**src/rtl/instr_loader_pkg.sv**
```systemverilog
// rtl/instr_loader_pkg.sv - state, framing and error-code definitions shared by the program loader
package instr_loader_pkg;

  typedef enum logic [2:0] {
    WAIT_SYNC,
    LEN_LO,
    LEN_HI,
    PAYLOAD,
    CHECKSUM,
    DONE,
    ERROR
  } loader_state_e;

  localparam logic [7:0] SYNC_BYTE = 8'hA5;

  localparam logic [1:0] ERR_NONE     = 2'd0;
  localparam logic [1:0] ERR_BAD_LEN  = 2'd1;
  localparam logic [1:0] ERR_TIMEOUT  = 2'd2;
  localparam logic [1:0] ERR_CHECKSUM = 2'd3;

  // Once a frame has started the sender must keep bytes coming; idle is only legal outside a frame.
  function automatic logic timeout_running(input loader_state_e s);
    return (s == LEN_LO) || (s == LEN_HI) || (s == PAYLOAD) || (s == CHECKSUM);
  endfunction

endpackage

```
**src/rtl/loader_timeout.sv**
```systemverilog
// rtl/loader_timeout.sv - inter-byte idle counter with clear/enable and a terminal-count flag
module loader_timeout
  import instr_loader_pkg::*;
#(
  parameter int TIMEOUT_CYCLES = 1_000_000
) (
  input  logic clk,
  input  logic rst,
  input  logic clr,
  input  logic en,
  output logic tc
);

  localparam int            CW       = (TIMEOUT_CYCLES > 1) ? $clog2(TIMEOUT_CYCLES) : 1;
  localparam logic [CW-1:0] TERMINAL = CW'(TIMEOUT_CYCLES - 1);

  logic [CW-1:0] cnt_q, cnt_d;

  // Saturates at the terminal value so tc stays asserted until the owner reacts.
  always_comb begin
    cnt_d = cnt_q;
    if (clr || !en) begin
      cnt_d = '0;
    end else if (cnt_q != TERMINAL) begin
      cnt_d = cnt_q + CW'(1);
    end
  end

  always_ff @(posedge clk) begin
    if (rst) begin
      cnt_q <= '0;
    end else begin
      cnt_q <= cnt_d;
    end
  end

  assign tc = en && (cnt_q == TERMINAL);

endmodule

```
**src/rtl/instr_mem_loader.sv**
```systemverilog
// rtl/instr_mem_loader.sv - parses a framed UART boot image into byte writes and releases the CPU once verified
module instr_mem_loader
  import instr_loader_pkg::*;
#(
  parameter int          INSTR_SIZE     = 1024,
  parameter logic [31:0] BASE_ADDR      = 32'h0000_0000,
  parameter int          TIMEOUT_CYCLES = 1_000_000
) (
  input  logic        clk,
  input  logic        rst,
  input  logic        rx_valid,
  input  logic [7:0]  rx_data,
  input  logic        reload,
  output logic        instr_wr_en,
  output logic [31:0] instr_wr_addr,
  output logic [7:0]  instr_wr_data,
  output logic        cpu_hold,
  output logic        load_done,
  output logic        load_error,
  output logic [1:0]  err_code
);

  localparam logic [31:0] MAX_LEN = 32'(4 * INSTR_SIZE);

  loader_state_e state_q, state_d;
  logic [7:0]    len_lo_q, len_lo_d;
  logic [15:0]   len_q, len_d;
  logic [15:0]   cnt_q, cnt_d;
  logic [7:0]    sum_q, sum_d;
  logic          wr_en_q, wr_en_d;
  logic [31:0]   wr_addr_q, wr_addr_d;
  logic [7:0]    wr_data_q, wr_data_d;
  logic          hold_q, hold_d;
  logic          done_q, done_d;
  logic          error_q, error_d;
  logic [1:0]    code_q, code_d;

  logic [15:0]   len_rx;
  logic          tmo_en, tmo_clr, tmo_tc;

  assign len_rx  = {rx_data, len_lo_q};
  assign tmo_en  = timeout_running(state_q);
  assign tmo_clr = rx_valid || reload;

  loader_timeout #(
    .TIMEOUT_CYCLES(TIMEOUT_CYCLES)
  ) u_timeout (
    .clk(clk),
    .rst(rst),
    .clr(tmo_clr),
    .en (tmo_en),
    .tc (tmo_tc)
  );

  always_comb begin
    state_d   = state_q;
    len_lo_d  = len_lo_q;
    len_d     = len_q;
    cnt_d     = cnt_q;
    sum_d     = sum_q;
    wr_en_d   = 1'b0;
    wr_addr_d = wr_addr_q;
    wr_data_d = wr_data_q;
    hold_d    = hold_q;
    done_d    = done_q;
    error_d   = error_q;
    code_d    = code_q;

    if (reload) begin
      state_d   = WAIT_SYNC;
      hold_d    = 1'b1;
      done_d    = 1'b0;
      error_d   = 1'b0;
      code_d    = ERR_NONE;
      wr_addr_d = BASE_ADDR;
    end else begin
      unique case (state_q)
        WAIT_SYNC: begin
          if (rx_valid && rx_data == SYNC_BYTE) state_d = LEN_LO;
        end
        LEN_LO: begin
          if (rx_valid) begin
            len_lo_d = rx_data;
            state_d  = LEN_HI;
          end
        end
        LEN_HI: begin
          if (rx_valid) begin
            if (len_rx == 16'd0 || 32'(len_rx) > MAX_LEN) begin
              state_d = ERROR;
              hold_d  = 1'b1;
              error_d = 1'b1;
              code_d  = ERR_BAD_LEN;
            end else begin
              len_d   = len_rx;
              cnt_d   = 16'd0;
              sum_d   = 8'd0;
              state_d = PAYLOAD;
            end
          end
        end
        PAYLOAD: begin
          if (rx_valid) begin
            wr_en_d   = 1'b1;
            wr_addr_d = BASE_ADDR + 32'(cnt_q);
            wr_data_d = rx_data;
            sum_d     = sum_q + rx_data;
            cnt_d     = cnt_q + 16'd1;
            if (cnt_q == len_q - 16'd1) state_d = CHECKSUM;
          end
        end
        CHECKSUM: begin
          if (rx_valid) begin
            if (rx_data == sum_q) begin
              state_d = DONE;
              hold_d  = 1'b0;
              done_d  = 1'b1;
            end else begin
              state_d = ERROR;
              hold_d  = 1'b1;
              error_d = 1'b1;
              code_d  = ERR_CHECKSUM;
            end
          end
        end
        DONE: begin
          state_d = DONE;
        end
        ERROR: begin
          if (rx_valid && rx_data == SYNC_BYTE) begin
            state_d = LEN_LO;
            error_d = 1'b0;
            code_d  = ERR_NONE;
          end
        end
        default: begin
          state_d = WAIT_SYNC;
        end
      endcase

      // A byte arriving on the terminal count keeps the frame alive.
      if (tmo_tc && !rx_valid) begin
        state_d = ERROR;
        hold_d  = 1'b1;
        error_d = 1'b1;
        code_d  = ERR_TIMEOUT;
      end
    end
  end

  always_ff @(posedge clk) begin
    if (rst) begin
      state_q   <= WAIT_SYNC;
      len_lo_q  <= 8'd0;
      len_q     <= 16'd0;
      cnt_q     <= 16'd0;
      sum_q     <= 8'd0;
      wr_en_q   <= 1'b0;
      wr_addr_q <= BASE_ADDR;
      wr_data_q <= 8'd0;
      hold_q    <= 1'b1;
      done_q    <= 1'b0;
      error_q   <= 1'b0;
      code_q    <= ERR_NONE;
    end else begin
      state_q   <= state_d;
      len_lo_q  <= len_lo_d;
      len_q     <= len_d;
      cnt_q     <= cnt_d;
      sum_q     <= sum_d;
      wr_en_q   <= wr_en_d;
      wr_addr_q <= wr_addr_d;
      wr_data_q <= wr_data_d;
      hold_q    <= hold_d;
      done_q    <= done_d;
      error_q   <= error_d;
      code_q    <= code_d;
    end
  end

  assign instr_wr_en   = wr_en_q;
  assign instr_wr_addr = wr_addr_q;
  assign instr_wr_data = wr_data_q;
  assign cpu_hold      = hold_q;
  assign load_done     = done_q;
  assign load_error    = error_q;
  assign err_code      = code_q;

endmodule

```
**config.mk**
```make
export PLATFORM = ihp-sg13g2
export DESIGN_NAME = instr_mem_loader
export DESIGN_NICKNAME = d
export VERILOG_FILES = /design/src/rtl/instr_loader_pkg.sv /design/src/rtl/loader_timeout.sv /design/src/rtl/instr_mem_loader.sv
export SDC_FILE = /design/constraint.sdc
export NUM_CORES = 1
export LEC_CHECK = 0
export ABC_AREA = 0
export BUFFER_PORTS_ARGS = -buffer_cell sg13g2_buf_4
export CAP_MARGIN = 20
export CORE_AREA = 18 18 169 172
export DETAILED_ROUTE_END_ITERATION = 12
export DIE_AREA = 0 0 187 190
export PLACE_DENSITY = 0.68
export SLEW_MARGIN = 10
export SYNTH_ARGS = -nofsm -noshare
export SYNTH_HDL_FRONTEND = slang
export SYNTH_SLANG_ARGS = --single-unit
```
**constraint.sdc**
```tcl
create_clock -name clk -period 4.45 [get_ports clk]
set_clock_uncertainty 0.15 [all_clocks]
set_input_delay 0.89 -clock clk [delete_from_list [all_inputs] [get_ports clk]]
set_output_delay 0.89 -clock clk [all_outputs]
set_load 0.005 [all_outputs]
```
==> flow_summary.json, run 1 <==
{
  "cts_buffers": 17,
  "path_max_fanout": 8,
  "fp.dieW_um": 187,
  "ys_warn_count": 1,
  "boundaryPins": 58,
  "fmaxAchievable_mhz": 423.1,
  "grt_pass1_wl_mm": 29.76,
  "power_density_nw_per_um2": 169.1,
  "cp-start-kind": "primary input",
  "rsz0062_at_grt": "no",
  "status": "complete, but fails checks",
  "fin_crit_ns": 2.363,
  "first_iter_violations": 265,
  "drt-total-wl_mm": 18.34,
  "drc_errors": 0,
  "grt_pass1_vias": 4807,
  "drive_above_1_share_pct": 8.072,
  "synth_compound_area_share_pct": 9.066,
  "insertion_delay_ns": 0.30,
  "dp_hpwl_mm": 14.15,
  "placementRows": 40,
  "violations": "fanout limit",
  "tightest_slew_ns": 0.4769,
  "cts_sinks": 101,
  "via_per_inst": 5.619,
  "hp-start": "len_q[15]$_SDFFE_PP0P_",
  "synth_top_flop_cell": "dfrbpq_1",
  "design_area_um2": 12550,
  "die_h_um": 190,
  "hp-class": "reg -> reg",
  "p_leak_nw": 694.5,
  "yosysSeqAreaShare_pct": 46.23,
  "slowest_stage": "or3_1",
  "antenna_found_initial": 0,
  "max_slew_margin_pct": 80.98,
  "syn2layout_area_growth_pct": 17.29,
  "drt_first_pass_iters": 4,
  "clk_pin_slew_ns": 0.03,
  "coreArea_um2": 22790,
  "avgSynthCellArea_um2": 15.65,
  "worstPathCellList": "buf_4 > nor4_1 > nand3_1 > xor2_1 > nand2_1 > or3_1 > buf_1 > mux2_1 > nor2b_1",
  "synth_xor_area_share_pct": 7.324,
  "yosys.area_share.simple_pct": 25.68,
  "crit_arrival_ns": 2.39,
  "cp-startpoint": "rx_data[2]",
  "cts_hold_buf": 0,
  "ctsRootBufferMaster": "buf_8",
  "grt_usage_pct": 7.191,
  "hold_violations": 0,
  "clockBufferDepth": 2,
  "synth_cells": 684,
  "slowest_delay_ns": 0.30,
  "max_cap_viol_count": 0,
  "setup_viol": 0,
  "layout_common_cells": "dfrbpq_1 (101), tiehi (101), nand2_1 (78)",
  "floorplan.initialDensity_pct": 46.97,
  "postCtsResizedCells": 0,
  "routedWlPerCell_um": 22.10,
  "place_area_um2": 11740,
  "nWellTaps": 0,
  "cp.required_ns": 4.48,
  "critPathCaptureType": "register",
  "vdd_drop_max_mv": 5.358,
  "postCtsSetupBuffers": 0,
  "gp_congestion": 0.4972,
  "antenna_cells": 0,
  "cts_tree": "built",
  "synth_comb_area_leader": "simple AND/OR/NAND/NOR gates",
  "setup_tns_ns": 0,
  "ys_seq_elements": 101,
  "synthMuxAreaShare_pct": 4.577,
  "ant_nets": 0,
  "io_buffers": 41,
  "critPathKind": "in -> reg",
  "synth_area_um2": 10700,
  "reg2reg_from": "len_q[1]$_SDFFE_PP0P_",
  "nets": 833,
  "overflow": 0,
  "slew_violations": 0,
  "drv_fanout": 1,
  "h-tree-depth": 4,
  "dieArea_um2": 35530,
  "fin_crit_sh_pct": 53.11,
  "synth_cell_types": 39,
  "vias": 4664,
  "grt_max_degree": 17
}
## cells by family after synthesis
logic type / count (synthesis)
XOR/XNOR: 54
multiplexers: 27
AND/OR/NAND/NOR: 309
AO/OA/AOI/OAI: 98
buffers and inverters: 93
flip-flops: 101
other: 2
## synthesized netlist by cell type (2+ instances only)
master	instances	share of area [%]
nand2_1	78	5.3
mux2_1	27	4.6
nand2b_1	14	1.2
nor3_1	16	1.4
xor2_1	23	3.1
dfrbpq_1	101	46
nor3_2	2	0.31
or3_1	7	0.83
a21oi_1	44	3.7
buf_8	4	0.88
buf_2	10	0.85
and2_1	15	1.3
xnor2_1	31	4.2
nor2_1	63	4.3
nand3b_1	5	0.59
inv_1	22	1.1
a22oi_1	9	0.91
or2_1	14	1.2
or4_1	5	0.68
nand4_1	11	1.1
nor2b_1	30	2.5
o21ai_1	32	2.7
buf_1	52	3.5
and4_1	6	0.81
a221oi_1	8	1.1
nor4_1	15	1.5
a21o_1	3	0.36
buf_4	4	0.54
and3_1	4	0.47
nand3_1	20	1.7
## stage by stage
stage | cells | setup WS [ns] | total power [mW] | utilization (%) | hold slack [ns]
after floorplan | 799 | 2.073 | 1.301 | - | 0.1127
after global placement | 802 | 1.809 | 1.313 | 51.54 | 0.1349
after detailed placement | 802 | 1.769 | 1.314 | 51.54 | 0.1395
after CTS | 830 | 2.088 | 2.138 | 55.09 | 0.1478
after global routing | 830 | 1.954 | 2.185 | 55.09 | 0.1497
final | 830 | 2.087 | 2.123 | 55.09 | 0.1398
## sequential cells by signal, indices dropped and copies added (netlist names), 2 cells and up
register	count
cnt_q	16
sum_q	8
len_q	16
state_q	3
instr_wr_addr	16
err_code	2
instr_wr_data	8
u_timeout.cnt_q	20
len_lo_q	8
## power by group
group          internal [mW]  switching (mW)  total (mW)
Sequential              1.23         0.00225        1.23
Clock                  0.546           0.272       0.818
Combinational         0.0241          0.0469      0.0710
## path summary, 6_finish.rpt
check | depth (start not counted) | to | slack (ns)
worst min-delay path | 1 | len_q[15]$_SDFFE_PP0P_ | 0.14
worst max-delay path | 9 | len_q[0]$_SDFFE_PP0P_ | 2.09
worst max register to register | 8 | state_q[1]$_SDFFE_PP0P_ | 2.43
worst min register to register | 1 | len_q[15]$_SDFFE_PP0P_ | 0.14
## routing by layer
layer,share of wire (%),track usage (%),up-vias,wire length [um]
Metal4,2.6,0.07383,0,473
Metal5,0,0,-,0
Metal1,-,-,2527,-
Metal2,52,17.52,2064,9615
Metal3,45,11.70,73,8252
## critical path, delay by kind of cell
family | cells | cell delay [ns]
buf+inv | 2 | 0.29
xor+xnor | 1 | 0.21
mux | 1 | 0.18
simple gates | 5 | 0.81
## cell type report
class	instances	area, um2
repair buffers	73	827.4
clock buffers	17	749.3
tie cells	117	849.1
inverters	23	127.0
flip-flops and latches	101	4948
multi-input cells	488	4993
clock inverters	11	59.88
fillers	1297	10240
(Power assumes the default switching activity.)
==> run 2: changes to the inputs <==
ABC_AREA = 1   (was 0)
CORE_AREA = 18 18 162 165   (was 18 18 169 172)
DIE_AREA = 0 0 180 183   (was 0 0 187 190)
PLACE_DENSITY = 0.69   (was 0.68)
clock period = 2.3 ns   (was 4.45 ns; I/O delays follow)
==> run 2 against run 1 <==
Effect of this change: the run still ends with fanout limit unresolved; sequential power rose by 95%; non-clock buffer count rose by 3; cell area fell by 4.6%; area after synthesis fell by 8.4%; first-iteration DRC count rose by 1.5%; flip-flop and latch count did not move; hold slack got worse by 0.0024 ns; setup slack got worse by 1.9 ns; via count fell by 2.8%; sequential share of layout area rose by 1.9 points; critical path depth rose by 6; total power rose by 96%.
==> flow_summary.json, run 2 <==
{
  "io_buffers": 41,
  "grt_pass1_wl_mm": 27.79,
  "r2r_slack_ns": 0.23,
  "critPathCaptureType": "register",
  "ys_warn_count": 1,
  "largest_register_ffs": 20,
  "max_cap_viol_count": 0,
  "yosysMostFrequentCell": "dfrbpq_1",
  "cts_buffers": 17,
  "largest_register": "u_timeout.cnt_q",
  "gp_congestion": 0.5002,
  "floorplan.initialDensity_pct": 47.54,
  "via_per_inst": 5.296,
  "fin_crit_sh_pct": 91.14,
  "dieArea_um2": 32940,
  "boundaryPins": 58,
  "synth_top_area_share_pct": 50.49,
  "cp-startpoint": "rx_data[3]",
  "vias": 4533,
  "ant_nets": 0,
  "violations": "fanout limit",
  "die_h_um": 183,
  "cp-endpoint": "cnt_q[12]$_SDFFE_PP0P_",
  "placementRows": 38,
  "path_max_fanout": 6,
  "ys_seq_elements": 101,
  "antenna_found_initial": 0,
  "crit_arrival_ns": 2.11,
  "ctsRootBufferMaster": "buf_8",
  "cp-start-kind": "primary input",
  "synth_cell_types": 29,
  "rsz0062_at_grt": "no",
  "dp_hpwl_mm": 13.47,
  "drive_above_1_share_pct": 10.16,
  "avgSynthCellArea_um2": 14.47,
  "slew_violations": 0,
  "insertion_delay_ns": 0.30,
  "drv_fanout": 1,
  "synthTopCellsByCount": "dfrbpq_1 (101), inv_1 (95), a21oi_1 (75), nor2_1 (75), nand2_1 (65)",
  "hp-class": "reg -> reg",
  "max_slew_margin_pct": 89.20,
  "cts_tree": "built",
  "power_density_nw_per_um2": 347.6,
  "yosysTopAreaCell": "dfrbpq_1",
  "clockBufferDepth": 2,
  "setup_tns_ns": 0,
  "cp.required_ns": 2.31,
  "first_iter_violations": 269,
  "grt_pass1_vias": 4581,
  "status": "complete, but fails checks",
  "total_power_mw": 4.165,
  "critPathKind": "in -> reg",
  "fmaxAchievable_mhz": 477.0,
  "drc_errors": 0,
  "synth_area_um2": 9800,
  "fp.dieW_um": 180,
  "grt_max_degree": 17,
  "holdWs_ns": 0.1374,
  "yosysSeqAreaShare_pct": 50.49,
  "clk_pin_slew_ns": 0.03,
  "h-tree-depth": 4,
  "overflow": 0,
  "drt-total-wl_mm": 16.86,
  "p_leak_nw": 600.5,
  "synth_top_flop_cell": "dfrbpq_1",
  "nets": 859,
  "synth_cells": 677,
  "final_common_cell": "inv_1",
  "antenna_cells": 0,
  "hold_violations": 0,
  "layout_common_cells": "inv_1 (106), dfrbpq_1 (101), tiehi (101)",
  "routedWlPerCell_um": 19.69,
  "synth_area_leaders": "dfrbpq_1 (50%), a21oi_1 (6.9%), o21ai_1 (5.7%), nor2_1 (5.6%), inv_1 (5.3%)",
  "reg2reg_from": "len_q[0]$_SDFFE_PP0P_",
  "setup_viol": 0,
  "drt_first_pass_iters": 4,
  "grt_usage_pct": 7.163,
  "nWellTaps": 0,
  "syn2layout_area_growth_pct": 22.27,
  "coreArea_um2": 20620,
  "tightest_slew_ns": 0.2709,
  "fin_crit_ns": 2.096,
  "cts_sinks": 101,
  "reg2regPathDepth": 18,
  "worstReg2RegEnd": "state_q[0]$_SDFFE_PP0P_",
  "vdd_drop_max_mv": 10.94
}
==> run 2: cell count changes after synthesis, sizes merged, moves of 14 or more <==
cell   previous run  this run
inv              23        96
nor3             18        52
a21oi            45        75
buf              70        40
o21ai            32        62
mux2             27         0
nor2b            31        12
nor2             64        81
xor2             23         8
or2              14         0
==> run 2: worst min path at each step <==
stage	startpoint	endpoint	slack, ns	depth (start not counted)
floorplan	u_timeout.cnt_q[3]$_SDFFE_PP0P_	u_timeout.cnt_q[3]$_SDFFE_PP0P_	0.11	1
global placement	u_timeout.cnt_q[3]$_SDFFE_PP0P_	u_timeout.cnt_q[3]$_SDFFE_PP0P_	0.12	1
detailed placement	len_q[15]$_SDFFE_PP0P_	len_q[15]$_SDFFE_PP0P_	0.13	2
CTS	len_q[15]$_SDFFE_PP0P_	len_q[15]$_SDFFE_PP0P_	0.14	2
global route	load_done$_SDFFE_PP0P_	load_done$_SDFFE_PP0P_	0.16	2
finish	load_done$_SDFFE_PP0P_	load_done$_SDFFE_PP0P_	0.14	2
==> run 2: critical path, stage by stage <==
cell and delay (ns):
buf_4 0.08, nor4_1 0.17, nand3_1 0.15, xnor2_1 0.10
nand2_1 0.09, nand2_1 0.06, nand2_1 0.13, nor3_2 0.11
and2_1 0.13, nand2_1 0.10, nor3_2 0.13, nand2_1 0.14
nor2_1 0.11, nor2_1 0.06, nor3_1 0.09
==> run 2: timing repair <==
item,CTS,global route
setup endpoints to repair,0,4
resized for setup,0,1
setup buffers,0,1
hold buffers,0,0
==> run 2: layout make-up <==
class                   instances  area, um2
multi-input cells             438       3992
fillers                      1125       8633
tie cells                     117      849.1
clock buffers                  17      749.3
repair buffers                 76      860.0
flip-flops and latches        101       4948
clock inverters                11      59.88
inverters                      96      524.4
==> run 2: power breakdown <==
part	total (mW)	internal, mW	switching, mW
combinational	0.185	0.0652	0.120
clock	1.58	1.06	0.525
sequential	2.40	2.39	0.00771
total	4.17	3.51	0.653
==> run 2: metrics by stage <==
stage,setup slack [ns],std cells,utilization (%),area [um2]
floorplan,0.1711,792,-,10630
global placement,0.02181,827,54.09,11150
detailed placement,-0.07323,827,54.09,11150
CTS,0.1861,855,58.02,11960
global route,0.004691,856,58.12,11980
finish,0.2038,856,58.12,11980
==> run 2: cell families after synthesis <==
kind of cell | after synthesis | synth area share (%)
AND/OR/NAND/NOR | 274 | 24.00
XOR/XNOR | 26 | 3.851
other | 2 | 0.1481
AO/OA/AOI/OAI | 138 | 12.81
buffers and inverters | 136 | 8.702
flip-flops | 101 | 50.49
==> run 2: routing by layer <==
metal / vias to the layer above / GRT usage (%) / routed length (um)
Metal1: 2511 / - / -
Metal2: 1959 / 17.88 / 9008
Metal3: 63 / 11.50 / 7491
Metal5: - / 0 / 0
Metal4: 0 / 0.06883 / 358
==> run 3: changes to the inputs <==
CTS_BUF_LIST = sg13g2_buf_8   (was not set)
==> run 3 against run 2 <==
Effect of this change: clock-buffer cell count stayed put; sequential share of layout area is 1.2 points higher; the flow still finishes with violations (fanout limit); final cell count stayed put; clock power is 37% lower; fmax is 0.44% higher; core utilization is 1.6 points lower; register-to-register slack hardly changed; flip-flop and latch count stayed put.
==> flow_summary.json, run 3 (same netlist as run 2, synthesis figures left out) <==
{
  "status": "complete, but fails checks",
  "violations": "fanout limit",
  "grt_usage_pct": 7.187,
  "gp_congestion": 0.5002,
  "fmaxAchievable_mhz": 479.1,
  "cp.required_ns": 2.25,
  "via_per_inst": 5.282,
  "nWellTaps": 0,
  "largest_register_ffs": 20,
  "grt_pass1_wl_mm": 27.68,
  "fillCellCount": 1162,
  "max_cap_viol_count": 0,
  "insertion_delay_ns": 0.23,
  "grt_max_degree": 17,
  "ant_nets": 0,
  "h-tree-depth": 4,
  "clockBufferDepth": 2,
  "cts_sinks": 101,
  "cts_buffers": 17,
  "seqCellArea_um2": 4948,
  "crit_arrival_ns": 2.03,
  "cp-start-kind": "primary input",
  "floorplan.initialDensity_pct": 47.54,
  "drt-total-wl_mm": 16.76,
  "ctsRootBufferMaster": "buf_8",
  "largest_register": "u_timeout.cnt_q",
  "fin_crit_ns": 2.087,
  "clk_pin_slew_ns": 0.03,
  "io_buffers": 41,
  "slew_violations": 0,
  "drc_errors": 0,
  "max_slew_margin_pct": 89.10,
  "layout_common_cells": "inv_1 (106), dfrbpq_1 (101), tiehi (101)",
  "multi_input_area_um2": 4006,
  "dp_hpwl_mm": 13.47,
  "fp.dieW_um": 180,
  "cts_hold_buf": 0,
  "fin_crit_sh_pct": 90.74,
  "overflow": 0,
  "drv_fanout": 1,
  "final_common_cell": "inv_1",
  "setup_tns_ns": 0,
  "combPwrFrac_pct": 5.2,
  "cts_tree": "built",
  "nets": 859,
  "vdd_drop_max_mv": 15.41,
  "setup_viol": 0,
  "critPathCaptureType": "register",
  "first_iter_violations": 269,
  "p_sw_share_pct": 15.97,
  "p_int_mw": 3.008,
  "dieArea_um2": 32940,
  "fin_ws_ns": 0.2130,
  "pwr-share-clk_pct": 27.9,
  "hold_violations": 0,
  "antenna_found_initial": 0,
  "path_max_fanout": 6,
  "routedWlPerCell_um": 19.58,
  "tightest_slew_ns": 0.2734,
  "die_h_um": 183,
  "grt_pass1_vias": 4560,
  "boundaryPins": 58,
  "power_density_nw_per_um2": 307.4,
  "drive_above_1_share_pct": 10.40,
  "drt_first_pass_iters": 4,
  "p_leak_nw": 608.6,
  "power.switching_uw": 571.9,
  "hp-class": "reg -> reg",
  "coreArea_um2": 20620,
  "vias": 4521,
  "placementRows": 38,
  "power_frac_seq_pct": 66.9,
  "syn2layout_area_growth_pct": 18.87,
  "dp_slack_ns": -0.07323,
  "antenna_cells": 0,
  "critPathKind": "in -> reg"
}
[run 3: final timing paths]
kind | start | end | slack (ns) | depth (start not counted)
worst max-delay path | rx_data[3] | cnt_q[12]$_SDFFE_PP0P_ | 0.21 | 15
worst min-delay path | load_done$_SDFFE_PP0P_ | load_done$_SDFFE_PP0P_ | 0.14 | 2
worst max register to register | len_q[0]$_SDFFE_PP0P_ | state_q[0]$_SDFFE_PP0P_ | 0.23 | 18
worst min register to register | load_done$_SDFFE_PP0P_ | load_done$_SDFFE_PP0P_ | 0.14 | 2
[run 3: cell type report]
class	instances	area share [%]
clock inverters	11	0.5140
inverters	96	4.502
multi-input cells	438	34.39
clock buffers	17	3.442
repair buffers	76	7.383
flip-flops and latches	101	42.48
tie cells	117	7.290
[run 3: repair_timing]
action                                  in CTS  in global routing
endpoints found under the setup margin       0                  5
endpoints found under the hold margin        0                  0
resized for setup                            0                  3
setup buffers                                0                  1
[run 3: power by group through the flow]
stage                     sequential, mW  clock, mW  combinational, mW
after floorplan                     2.42          0              0.142
after detailed placement            2.42          0              0.177
after CTS                           2.40       1.03              0.178
after global routing                2.40       1.09              0.211
final                               2.40      0.999              0.185
after global placement              2.42          0              0.172
[run 3: per-layer routing]
layer   track usage, %  up-vias  wire length, um
Metal2           18.06     1953             8863
Metal1               -     2502                -
Metal3           11.47       66             7515
Metal5               0        -                0
Metal4         0.04130        0              381
[run 3: worst max-delay path, cell delays in order]
cell and delay, ns:
buf_4 0.08, nor4_1 0.16, nand3_1 0.15, xnor2_1 0.10
nand2_1 0.09, nand2_1 0.06, nand2_1 0.12, nor3_2 0.11
and2_1 0.13, nand2_1 0.10, nor3_2 0.14, nand2_2 0.10
nor2_1 0.10, nor2_1 0.05, nor3_1 0.09
[run 3: stage by stage]
stage	hold slack [ns]	std cells	util (%)	power (mW)	instance area, um2
2_1_floorplan	0.1100	792	-	2.560	10630
3_3_place_gp	0.1239	827	54.09	2.594	11150
3_5_place_dp	0.1322	827	54.09	2.599	11150
4_1_cts	0.1418	855	56.33	3.604	11610
5_1_grt	0.1612	856	56.50	3.698	11650
6_report	0.1375	856	56.50	3.581	11650
